<file path="src/rtl/lif_neuron_layer.sv">
// Leaky integrate-and-fire output layer: one timestep per step_valid strobe, with
// saturating per-neuron spike counters and a sequential winner-take-all readout.
module lif_neuron_layer #(
  parameter int NUM_NEURONS   = 10,
  parameter int CURRENT_WIDTH = 16,
  parameter int V_WIDTH       = 16,
  parameter int V_THRESH      = 4000,
  parameter int V_REST        = 0,
  parameter int LEAK_SHIFT    = 4,
  parameter int REFRACT_STEPS = 5,
  parameter int COUNT_WIDTH   = 8,
  parameter int IDX_WIDTH     = 4
) (
  input  logic                                 clk,
  input  logic                                 rst,
  input  logic                                 step_valid,
  input  logic [NUM_NEURONS*CURRENT_WIDTH-1:0] currents_in,
  output logic [NUM_NEURONS-1:0]               post_spikes,
  output logic                                 spikes_valid,
  input  logic                                 clear_counts,
  output logic [NUM_NEURONS*COUNT_WIDTH-1:0]   spike_counts,
  input  logic                                 winner_req,
  output logic                                 winner_busy,
  output logic                                 winner_valid,
  output logic [IDX_WIDTH-1:0]                 winner_idx,
  output logic [COUNT_WIDTH-1:0]               winner_count
);

  localparam int R_W = (REFRACT_STEPS < 1) ? 1 : $clog2(REFRACT_STEPS + 1);
  localparam logic [V_WIDTH-1:0]     V_MAX    = '1;
  localparam logic [V_WIDTH-1:0]     V_THR    = V_WIDTH'(V_THRESH);
  localparam logic [V_WIDTH-1:0]     V_RST    = V_WIDTH'(V_REST);
  localparam logic [R_W-1:0]         R_LOAD   = R_W'(REFRACT_STEPS);
  localparam logic [COUNT_WIDTH-1:0] CNT_MAX  = '1;
  localparam logic [IDX_WIDTH-1:0]   LAST_IDX = IDX_WIDTH'(NUM_NEURONS - 1);

  function automatic logic [V_WIDTH-1:0] sat_v(input logic [V_WIDTH:0] x);
    return x[V_WIDTH] ? V_MAX : x[V_WIDTH-1:0];
  endfunction

  function automatic logic [COUNT_WIDTH-1:0] sat_inc(input logic [COUNT_WIDTH-1:0] c);
    return (c == CNT_MAX) ? c : c + COUNT_WIDTH'(1);
  endfunction

  typedef enum logic [1:0] {IDLE, SCAN, DONE} state_t;

  logic [V_WIDTH-1:0]     v_q    [NUM_NEURONS];
  logic [R_W-1:0]         refr_q [NUM_NEURONS];
  logic [COUNT_WIDTH-1:0] cnt_q  [NUM_NEURONS];
  logic [V_WIDTH:0]       v_sum  [NUM_NEURONS];
  logic [V_WIDTH-1:0]     v_next [NUM_NEURONS];
  logic [NUM_NEURONS-1:0] fire;
  logic [NUM_NEURONS-1:0] spikes_p1;
  logic                   vld_p1;

  state_t                 state_q, state_d;
  logic [IDX_WIDTH-1:0]   scan_idx;
  logic [COUNT_WIDTH-1:0] best, scan_cnt;
  logic [IDX_WIDTH-1:0]   best_idx;
  logic                   beats;

  // Leak is subtracted before adding current; the extra top bit catches overflow.
  always_comb begin
    fire = '0;
    for (int k = 0; k < NUM_NEURONS; k++) begin
      v_sum[k]  = {1'b0, v_q[k]} - {1'b0, v_q[k] >> LEAK_SHIFT}
                + (V_WIDTH+1)'(currents_in[k*CURRENT_WIDTH +: CURRENT_WIDTH]);
      v_next[k] = sat_v(v_sum[k]);
      fire[k]   = (refr_q[k] == '0) && (v_next[k] >= V_THR);
    end
  end

  // Stage p0 -> p1: membrane state, spike register and counters
  always_ff @(posedge clk) begin
    if (rst) begin
      for (int k = 0; k < NUM_NEURONS; k++) begin
        v_q[k]    <= V_RST;
        refr_q[k] <= '0;
        cnt_q[k]  <= '0;
      end
      spikes_p1 <= '0;
      vld_p1    <= 1'b0;
    end else begin
      vld_p1    <= step_valid;
      spikes_p1 <= step_valid ? fire : '0;
      for (int k = 0; k < NUM_NEURONS; k++) begin
        if (step_valid) begin
          if (refr_q[k] != '0) begin
            refr_q[k] <= refr_q[k] - R_W'(1);
            v_q[k]    <= V_RST;
          end else if (fire[k]) begin
            refr_q[k] <= R_LOAD;
            v_q[k]    <= V_RST;
          end else begin
            v_q[k]    <= v_next[k];
          end
        end
        if (clear_counts)
          cnt_q[k] <= '0;
        else if (step_valid && fire[k])
          cnt_q[k] <= sat_inc(cnt_q[k]);
      end
    end
  end

  assign post_spikes  = spikes_p1;
  assign spikes_valid = vld_p1;

  always_comb begin
    spike_counts = '0;
    for (int k = 0; k < NUM_NEURONS; k++)
      spike_counts[k*COUNT_WIDTH +: COUNT_WIDTH] = cnt_q[k];
  end

  always_ff @(posedge clk) begin
    if (rst) state_q <= IDLE;
    else     state_q <= state_d;
  end

  always_comb begin
    state_d = state_q;
    case (state_q)
      IDLE:    if (winner_req) state_d = SCAN;
      SCAN:    if (scan_idx == LAST_IDX) state_d = DONE;
      DONE:    state_d = IDLE;
      default: state_d = IDLE;
    endcase
  end

  always_comb begin
    winner_busy  = (state_q == SCAN);
    winner_valid = (state_q == DONE);
  end

  // Scan reads the live counter, so spikes landing mid-scan are still seen.
  assign scan_cnt = cnt_q[scan_idx];
  assign beats    = scan_cnt > best;

  always_ff @(posedge clk) begin
    if (rst) begin
      scan_idx     <= '0;
      best         <= '0;
      best_idx     <= '0;
      winner_idx   <= '0;
      winner_count <= '0;
    end else begin
      case (state_q)
        IDLE: if (winner_req) begin
          scan_idx <= '0;
          best     <= '0;
          best_idx <= '0;
        end
        SCAN: begin
          if (beats) begin
            best     <= scan_cnt;
            best_idx <= scan_idx;
          end
          scan_idx <= scan_idx + IDX_WIDTH'(1);
          if (scan_idx == LAST_IDX) begin
            winner_idx   <= beats ? scan_idx : best_idx;
            winner_count <= beats ? scan_cnt : best;
          end
        end
        default: ;
      endcase
    end
  end

endmodule

</file>
<file path="config.mk">
export PLATFORM = asap7
export DESIGN_NAME = lif_neuron_layer
export DESIGN_NICKNAME = d
export VERILOG_FILES = /design/src/rtl/lif_neuron_layer.sv
export SDC_FILE = /design/constraint.sdc
export NUM_CORES = 1
export LEC_CHECK = 0
export ABC_AREA = 1
export BUFFER_PORTS_ARGS = -buffer_cell BUFx2_ASAP7_75t_R
export CAP_MARGIN = 25
export CORE_MARGIN = 1.5
export CORE_UTILIZATION = 45
export CORNER = TC
export DETAILED_ROUTE_END_ITERATION = 8
export MAX_ROUTING_LAYER = M5
export PLACE_DENSITY = 0.69
export SYNTH_ARGS = -nofsm -noshare
export SYNTH_HDL_FRONTEND = slang
export SYNTH_SLANG_ARGS = --single-unit
</file>
<file path="constraint.sdc">
# times in ps, capacitances in fF
create_clock -name clk -period 1650 [get_ports clk]
set_input_delay 330 -clock clk [delete_from_list [all_inputs] [get_ports clk]]
set_output_delay 330 -clock clk [all_outputs]
set_load 10 [all_outputs]
</file>
==> summary.md, run 1 <==
| Metric | Value |
|---|---|
| Run status | `finished, final reports clean` |
| Cell taking the most area after synthesis | `DFFHQNx1` |
| Final setup vio count | `0` |
| GRT Total Usage | `0.118` |
| Reg-to-reg endpoint | `cnt_q[3][3]` |
| Synth area leaders | `DFFHQNx1, XOR2x2, OAI21x1` |
| Largest net degree at the start of global routing | `between 60 and 70` |
| Fillcell total | `around 5k` |
| Routed Wire Length | `~8600 um` |
| Num CTS Buffers | `21` |
| Nets | `about 4.2k` |
| Kind of end point of the critical path | `flip-flop` |
| Register area share after synthesis | `0.217` |
| Setup crit start | `currents_in[49]` |
| #FFs+latches synth | `~320` |
| Area Growth Syn to Fin | `7.52%` |
| Largest family of logic cells by synthesized area | `simple AND/OR/NAND/NOR gates` |
| Ports | `270` |
| Sw Ratio | `0.376` |
| Synthesis Warnings | `7` |
| Slew Viols, Final | `0` |
| IR Drop Worst-Case VDD | `a little under 800 uV` |
| Residual DRC | `0` |
| Pre-CTS setup slack | `between 600 and 700 ps` |
| Post-CTS sizing | `0` |
| Antenna-violating nets left | `0` |
| Internal Power | `0.505 mW` |
| Finished Core Util | `0.487` |
| Hold Path Class | `reg -> reg` |
| Hold Vio Cnt, Final | `0` |
| Vias in the first global route | `26.8k` |
| Dpl cells | `between 4k and 5k` |
| CTS tree | `done` |
| Routed M2 length | `3600 um` |
| Max transition margin | `0.254` |
| CTS Root Cell | `BUFx8` |
| Clock Power Share | `0.248` |
| XOR/XNOR share of the synthesized area | `0.129` |
| Area after DPL | `445 um^2` |
| Combinational group share of total power | `0.430` |
| Fraction of layout cells with a size suffix above 1 | `0.282` |
| R2r worst-path depth | `17` |
| Setup crit start kind | `input port` |
| CTS Buffer Depth | `3` |
| Final setup TNS | `0 ps` |
| Starting Density | `0.453` |
| Die Height | `33.7 um` |
| Clock Latency Late Sink | `a little under 100 ps` |
| H-tree levels | `1` |
| FF-to-FF Start | `v_q[3][5]` |
| Final Power | `about 0.81 mW` |
| PortBufs | `between 200 and 300` |
| Final Cycle Share | `0.541` |
| Flop pwr share | `0.322` |
| Grt ovf | `0` |
| Arrival @ worst endpoint | `967 ps` |
| Crit Path Max Fanout | `15` |
| Pre-antenna DRT Iters | `4` |
| Core area | `a little over 900 um^2` |
| Leak | `366 nW` |
| Fin cells | `4196` |
| Via count | `approximately 28k` |
| WL/cell | `approximately 2 um` |
| M4 WL post-DR | `about 610 um` |
| Syn avg cell area | `0.115 um^2` |
| CP required | `1725 ps` |
| Reg2Reg Setup Slack | `926 ps` |
| Clock skew | `a little over 10 ps` |
| Net Switching | `roughly 0.3 mW` |
| Post-synthesis cell count | `~3.7k` |
| Post-CTS setup buffer count | `0` |
| Final cell area excluding filler cells | `around 450 um^2` |
| Row cnt | `~110` |
| Die width | `between 30 and 40 um` |
| Synth Flop Type | `DFFHQNx1` |
| DR iter-0 viols | `between 400 and 500` |
| Area of the multi-input gates | `slightly below 300 um^2` |
| Max-cap check violation count | `0` |
| M3 Routed Length | `around 4200 um` |
| Cell Pwr Density | `1780 nW/um^2` |
| First-pass GRT wire length | `~14000 um` |
| Vias/cell | `between 6 and 7` |
| Unique masters post-synth | `38` |
| Post-Syn Area | `between 400 and 500 um^2` |
| Min setup slack post-route | `758 ps` |
| Clock sinks | `315` |
| CTS clock-pin slew for the worst setup and hold paths | `approximately 17 ps` |
| RSZ-0062 raised after global routing | `no` |
| Adder-cell share of the synthesized area | `0.0644` |
| DP HPWL | `7120 um` |
| Ys async rst share | `0` |
| Worst-margin pin slew | `approximately 240 ps` |
| Min cycle time layout | `892 ps` |
| Crit path to | `cnt_q[3][3]` |
| F_max | `roughly 1100 MHz` |
| GPL Wtd Cong | `0.637` |
| Sequential cell area | `~90 um^2` |
| Critical path class | `in -> reg` |
| Simple-gate area share of the yosys netlist | `0.264` |
| Worst hold slack | `51.3 ps` |
| Compound-Gate Fraction of Synth Area | `0.234` |
| DIE AREA | `around 1100 um^2` |
| Syn nets | `between 3k and 4k` |
| # diodes | `0` |
| Top cell type's share of synthesized area | `0.217` |
| Cts hold-fix bufs | `0` |
==> registers in the layout, indices dropped and copies added (netlist names), named ones only <==
name and flops:
best 8, winner_count 8, scan_idx 4, winner_idx 4, refr_q 30, v_q 160, spikes_valid 1, best_idx 4
state_q 2, cnt_q 80, post_spikes 10
==> area by class of cell <==
class / instances / share of cell area
Tap cell: 283 / 0.0181
Multi-Input combinational cell: 2555 / 0.643
Clock buffer: 31 / 0.0188
Inverter: 729 / 0.0715
Sequential cell: 315 / 0.202
Timing Repair Buffer: 277 / 0.0454
Clock inverter: 6 / 0.00128
==> power by group through the flow <==
stage	sequential (mW)	clock (mW)	combinational [mW]
2_1_floorplan	0.266	0	0.314
3_3_place_gp	0.268	0	0.346
3_5_place_dp	0.269	0	0.348
4_1_cts	0.261	0.204	0.349
5_1_grt	0.261	0.211	0.366
6_report	0.261	0.201	0.348
==> layout by cell type, fill, tap and decap left out, types with 5 or more instances in the layout <==
cell | synthesis | routed
AND2x2 | 274 | 274
AND3x1 | 43 | 43
AO21x1 | 207 | 207
AO22x1 | 12 | 12
AOI21x1 | 203 | 203
BUFx16f | 0 | 18
BUFx2 | 64 | 270
BUFx3 | 11 | 5
DFFHQNx1 | 315 | 314
FAx1 | 129 | 129
INVx1 | 698 | 697
INVx2 | 22 | 22
INVx3 | 8 | 11
MAJx2 | 7 | 7
NAND2x1 | 353 | 353
NAND3x1 | 79 | 79
NOR2x1 | 311 | 311
NOR2x2 | 6 | 6
NOR3x1 | 13 | 13
OA211x2 | 8 | 8
OA21x2 | 83 | 83
OAI21x1 | 296 | 296
OAI22x1 | 70 | 70
OR2x2 | 36 | 36
OR3x1 | 65 | 65
XNOR2x2 | 76 | 76
XOR2x2 | 263 | 263
==> how the worst min path moves through the flow <==
stage / startpoint / endpoint / cells after the start
2_1_floorplan: v_q[1][11] / v_q[1][11] / 1
3_3_place_gp: cnt_q[5][3] / cnt_q[5][3] / 1
3_5_place_dp: cnt_q[4][3] / cnt_q[4][3] / 1
4_1_cts: v_q[4][1] / v_q[4][1] / 1
5_1_grt: v_q[4][1] / v_q[4][1] / 1
6_report: v_q[4][1] / v_q[4][1] / 1
==> cell families after synthesis <==
kind of cell | Yosys count
flip-flops | 315
XOR/XNOR | 340
AND/OR/NAND/NOR | 1190
adder cells (fa/ha/maj) | 136
buffers and inverters | 809
AO/OA/AOI/OAI | 889
==> Yosys cell counts (4+ instances only) <==
cell type	instances
AOI21x1	203
INVx3	8
NAND2x1	353
FAx1	129
OA21x2	83
OA211x2	8
OAI21x1	296
AND2x2	274
AOI22x1	4
OR2x2	36
NAND2x2	4
OR3x1	65
INVx1	698
NOR3x1	13
BUFx3	11
DFFHQNx1	315
BUFx2	64
AOI211x1	4
XOR2x2	263
AND3x1	43
AO22x1	12
NAND3x1	79
XNOR2x2	76
INVx2	22
NOR2x1	311
AO21x1	207
NOR2x2	6
OAI22x1	70
MAJx2	7
==> worst max-delay path: stages <==
cell,delay (ps)
BUFx2,15
INVx1,12
FAx1,127
FAx1,67
NOR2x1,34
OAI21x1,25
OAI21x1,22
INVx1,16
NOR2x1,14
OAI21x1,81
OAI21x1,31
NAND2x1,22
NOR2x1,20
OAI21x1,32
NOR2x2,41
AOI21x1,29
INVx2,27
OAI21x1,17
==> routing by layer <==
metal  share of wire  vias to the layer above  global-route usage
M4             0.071                      176              0.0170
M2              0.42                    15600               0.222
M1                 -                    11600                   -
M7                 0                        -                   -
M6                 0                        0                   -
M3              0.49                     1020               0.187
M5             0.023                        0              0.0131
No activity file was read; power rests on OpenSTA's default activity.
==> run 2, diff against run 1 <==
==> constraint.sdc (replaced) <==
# times in ps, capacitances in fF
create_clock -name clk -period 936 [get_ports clk]
set_input_delay 187.2 -clock clk [delete_from_list [all_inputs] [get_ports clk]]
set_output_delay 187.2 -clock clk [all_outputs]
set_load 10 [all_outputs]
==> summary.md, run 2 (synthesis results as in run 1) <==
| Metric | Value |
|---|---|
| Fin cells | `4199 (was 4196)` |
| Final Power | `1.41 mW (was 0.809 mW)` |
| Die Height | `33.7 um (unchanged)` |
| Slew Viols, Final | `0 (unchanged)` |
| Critical-path cell list | `BUFx2 > INVx1 > FAx1 > FAx1 > NOR2x1 > OAI21x1 > OAI21x1 > INVx1 > NOR2x1 > OAI21x1 > OAI21x1 > NAND2x1 > NOR2x1 > OAI21x1 > NOR2x2 > AOI21x1 > INVx2 > OAI21x1 (unchanged)` |
| WL/cell | `2.04 um (was 2.05 um)` |
| Largest reg by FF count | `v_q (unchanged)` |
| CTS Buffer Depth | `3 (unchanged)` |
| Final Cycle Share | `0.809` |
| F_max | `1320 MHz` |
| Post-CTS setup buffer count | `0 (unchanged)` |
| RSZ-0062 raised after global routing | `no (unchanged)` |
| Internal Power | `0.875 mW (was 0.505 mW)` |
| Vias/cell | `6.76 (was 6.78)` |
| Cts hold-fix bufs | `0 (unchanged)` |
| Reg2Reg Setup Slack | `206 ps (was 926 ps)` |
| H-tree levels | `1 (unchanged)` |
| Dpl cells | `4162 (was 4158)` |
| Fillcell total | `4988 (was 5022)` |
| Grt ovf | `0 (unchanged)` |
| Starting Density | `0.453 (unchanged)` |
| Max-cap check violation count | `0 (unchanged)` |
| Max transition margin | `0.280 (was 0.254)` |
| Antenna-violating nets left | `0 (unchanged)` |
| Hold Vio Cnt, Final | `0 (unchanged)` |
| WP buf/inv | `4 (unchanged)` |
| Most frequent cells in the layout | `INVx1, NAND2x1, DFFHQNx1 (unchanged)` |
| Clock Latency Late Sink | `94 ps (was 96 ps)` |
| Residual DRC | `0 (unchanged)` |
| Max reg flops | `160 (unchanged)` |
| Sw Ratio | `0.377 (was 0.376)` |
| DR iter-0 viols | `430 (was 428)` |
| CTS clock-pin slew for the worst setup and hold paths | `16 ps (was 17 ps)` |
| Biggest regs | `v_q x160, cnt_q x80, refr_q x30 (unchanged)` |
| Min setup slack post-route | `178 ps (was 758 ps)` |
| Min cycle time layout | `758 ps` |
| Worst-margin pin slew | `230 ps (was 239 ps)` |
| Row cnt | `113 (unchanged)` |
| Clock skew | `10.3 ps (was 10.4 ps)` |
| CP required | `1010 ps (was 1725 ps)` |
| Kind of end point of the critical path | `flip-flop (unchanged)` |
| Pre-CTS setup slack | `80.8 ps (was 658 ps)` |
| Crit. path cell count | `18 (unchanged)` |
| Setup crit start kind | `input port (unchanged)` |
| PortBufs | `269 (unchanged)` |
| Hold Path Class | `reg -> reg (unchanged)` |
| Flop pwr share | `0.327 (was 0.322)` |
| Die width | `33.7 um (unchanged)` |
| Hold Path End | `cnt_q[6][7] (was v_q[4][1])` |
| DIE AREA | `1130 um^2 (unchanged)` |
| Post-CTS sizing | `0 (unchanged)` |
| First-pass GRT wire length | `13600 um (was 13700 um)` |
| Final setup vio count | `0 (unchanged)` |
| Sequential cell area | `91.9 um^2 (unchanged)` |
| DP HPWL | `7190 um (was 7120 um)` |
| Clock Power Share | `0.238 (was 0.248)` |
| Clock sinks | `315 (unchanged)` |
| Worst hold slack | `51.4 ps (was 51.3 ps)` |
| Reg-to-reg endpoint | `cnt_q[3][2] (was cnt_q[3][3])` |
| Fraction of layout cells with a size suffix above 1 | `0.283 (was 0.282)` |
| GPL Wtd Cong | `0.634 (was 0.637)` |
| Routed Wire Length | `8590 um (was 8610 um)` |
| Crit Path Max Fanout | `15 (unchanged)` |
| Run status | `finished, final reports clean (unchanged)` |
| Largest stage delay, worst path | `129 ps (was 127 ps)` |
| Hold path cells | `1 (unchanged)` |
| Arrival @ worst endpoint | `831 ps (was 967 ps)` |
| CP most frequent cell | `OAI21x1 (unchanged)` |
| Combinational group share of total power | `0.435 (was 0.430)` |
| Largest delay share family, worst path | `compound AO/OA/AOI/OAI gates (unchanged)` |
| GRT Total Usage | `0.117 (was 0.118)` |
| Vias in the first global route | `26.3k (was 26.8k)` |
| Cell Pwr Density | `3090 nW/um^2 (was 1780 nW/um^2)` |
| Area of the multi-input gates | `292 um^2 (unchanged)` |
| Area Growth Syn to Fin | `7.41% (was 7.52%)` |
| Slowest-stage cell, CP | `FAx1 (unchanged)` |
| # diodes | `0 (unchanged)` |
| Via count | `28.4k (was 28.5k)` |
| R2r worst-path depth | `17 (unchanged)` |
| CTS Root Cell | `BUFx8 (unchanged)` |
| Core area | `934 um^2 (unchanged)` |
| Most common cell after layout, fill and taps aside | `INVx1 (unchanged)` |
| Num CTS Buffers | `21 (unchanged)` |
| Critical path class | `in -> reg (unchanged)` |
| Leak | `365 nW (was 366 nW)` |
| Pre-antenna DRT Iters | `4 (unchanged)` |
| FF-to-FF Start | `v_q[3][5] (unchanged)` |
| CTS tree | `done (unchanged)` |
| Min-Delay Startpoint | `cnt_q[6][7] (was v_q[4][1])` |
| Nets | `4197 (was 4193)` |
| IR Drop Worst-Case VDD | `1290 uV (was 794 uV)` |
| Largest net degree at the start of global routing | `66 (unchanged)` |
| Final setup TNS | `0 ps (unchanged)` |
| Net Switching | `0.531 mW (was 0.304 mW)` |
| Ports | `270 (unchanged)` |
[run 2: cell count changes in the layout (fill, tap and decap cells not counted)]
cell,before,now
BUFx3,5,10
BUFx2,270,274
BUFx10,3,2
BUFx12,1,0
BUFx24,3,2
BUFx4f,4,3
INVx3,11,10
INVx8,1,0
[run 2: final cells by class]
class / count / share of cell area
Clock inverter: 4 / 0.000802
Multi-Input combinational cell: 2555 / 0.644
Sequential cell: 315 / 0.202
Clock buffer: 32 / 0.0178
Timing Repair Buffer: 281 / 0.0459
Inverter: 729 / 0.0716
Tap cell: 283 / 0.0182
[run 2: per-stage QoR]
stage	util	area (um^2)
2_1_floorplan	-	423
3_3_place_gp	0.477	446
3_5_place_dp	0.477	446
4_1_cts	0.486	454
5_1_grt	0.486	454
6_report	0.486	454
[run 2: power groups by stage]
stage / Combinational (mW) / Sequential [mW] / Clock, mW
after global placement: 0.610 / 0.473 / 0
after CTS: 0.615 / 0.460 / 0.341
after detailed placement: 0.613 / 0.474 / 0
final: 0.612 / 0.460 / 0.334
after global routing: 0.644 / 0.461 / 0.354
after floorplan: 0.552 / 0.470 / 0
[run 2: worst register-to-register path, delay by kind of cell, from the launching register on]
family | cells | stage delay (ps)
and+or+nand+nor | 5 | 133
buffers and inverters | 3 | 64
AOI/OAI and AO/OA | 7 | 245
DFF | 1 | 71
adders and majority gates | 2 | 199
[run 2: worst max-delay path by stage]
stage | from | end | slack (ps)
2_1_floorplan | currents_in[49] | cnt_q[3][2] | 226
6_report | currents_in[49] | cnt_q[3][2] | 178
5_1_grt | currents_in[49] | cnt_q[3][1] | 153
3_5_place_dp | currents_in[49] | cnt_q[3][5] | 81
3_3_place_gp | currents_in[49] | cnt_q[3][3] | 88
4_1_cts | currents_in[49] | cnt_q[3][2] | 183
[run 2: per-layer routing]
| layer | routed length [um] | part of all wire | track usage |
|---|---|---|---|
| M2 | 3700 | 0.43 | 0.225 |
| M3 | 4090 | 0.48 | 0.180 |
| M4 | 556 | 0.065 | 0.0154 |
| M5 | 238 | 0.028 | 0.0155 |
| M6 | 0 | 0 | - |
| M7 | 0 | 0 | - |
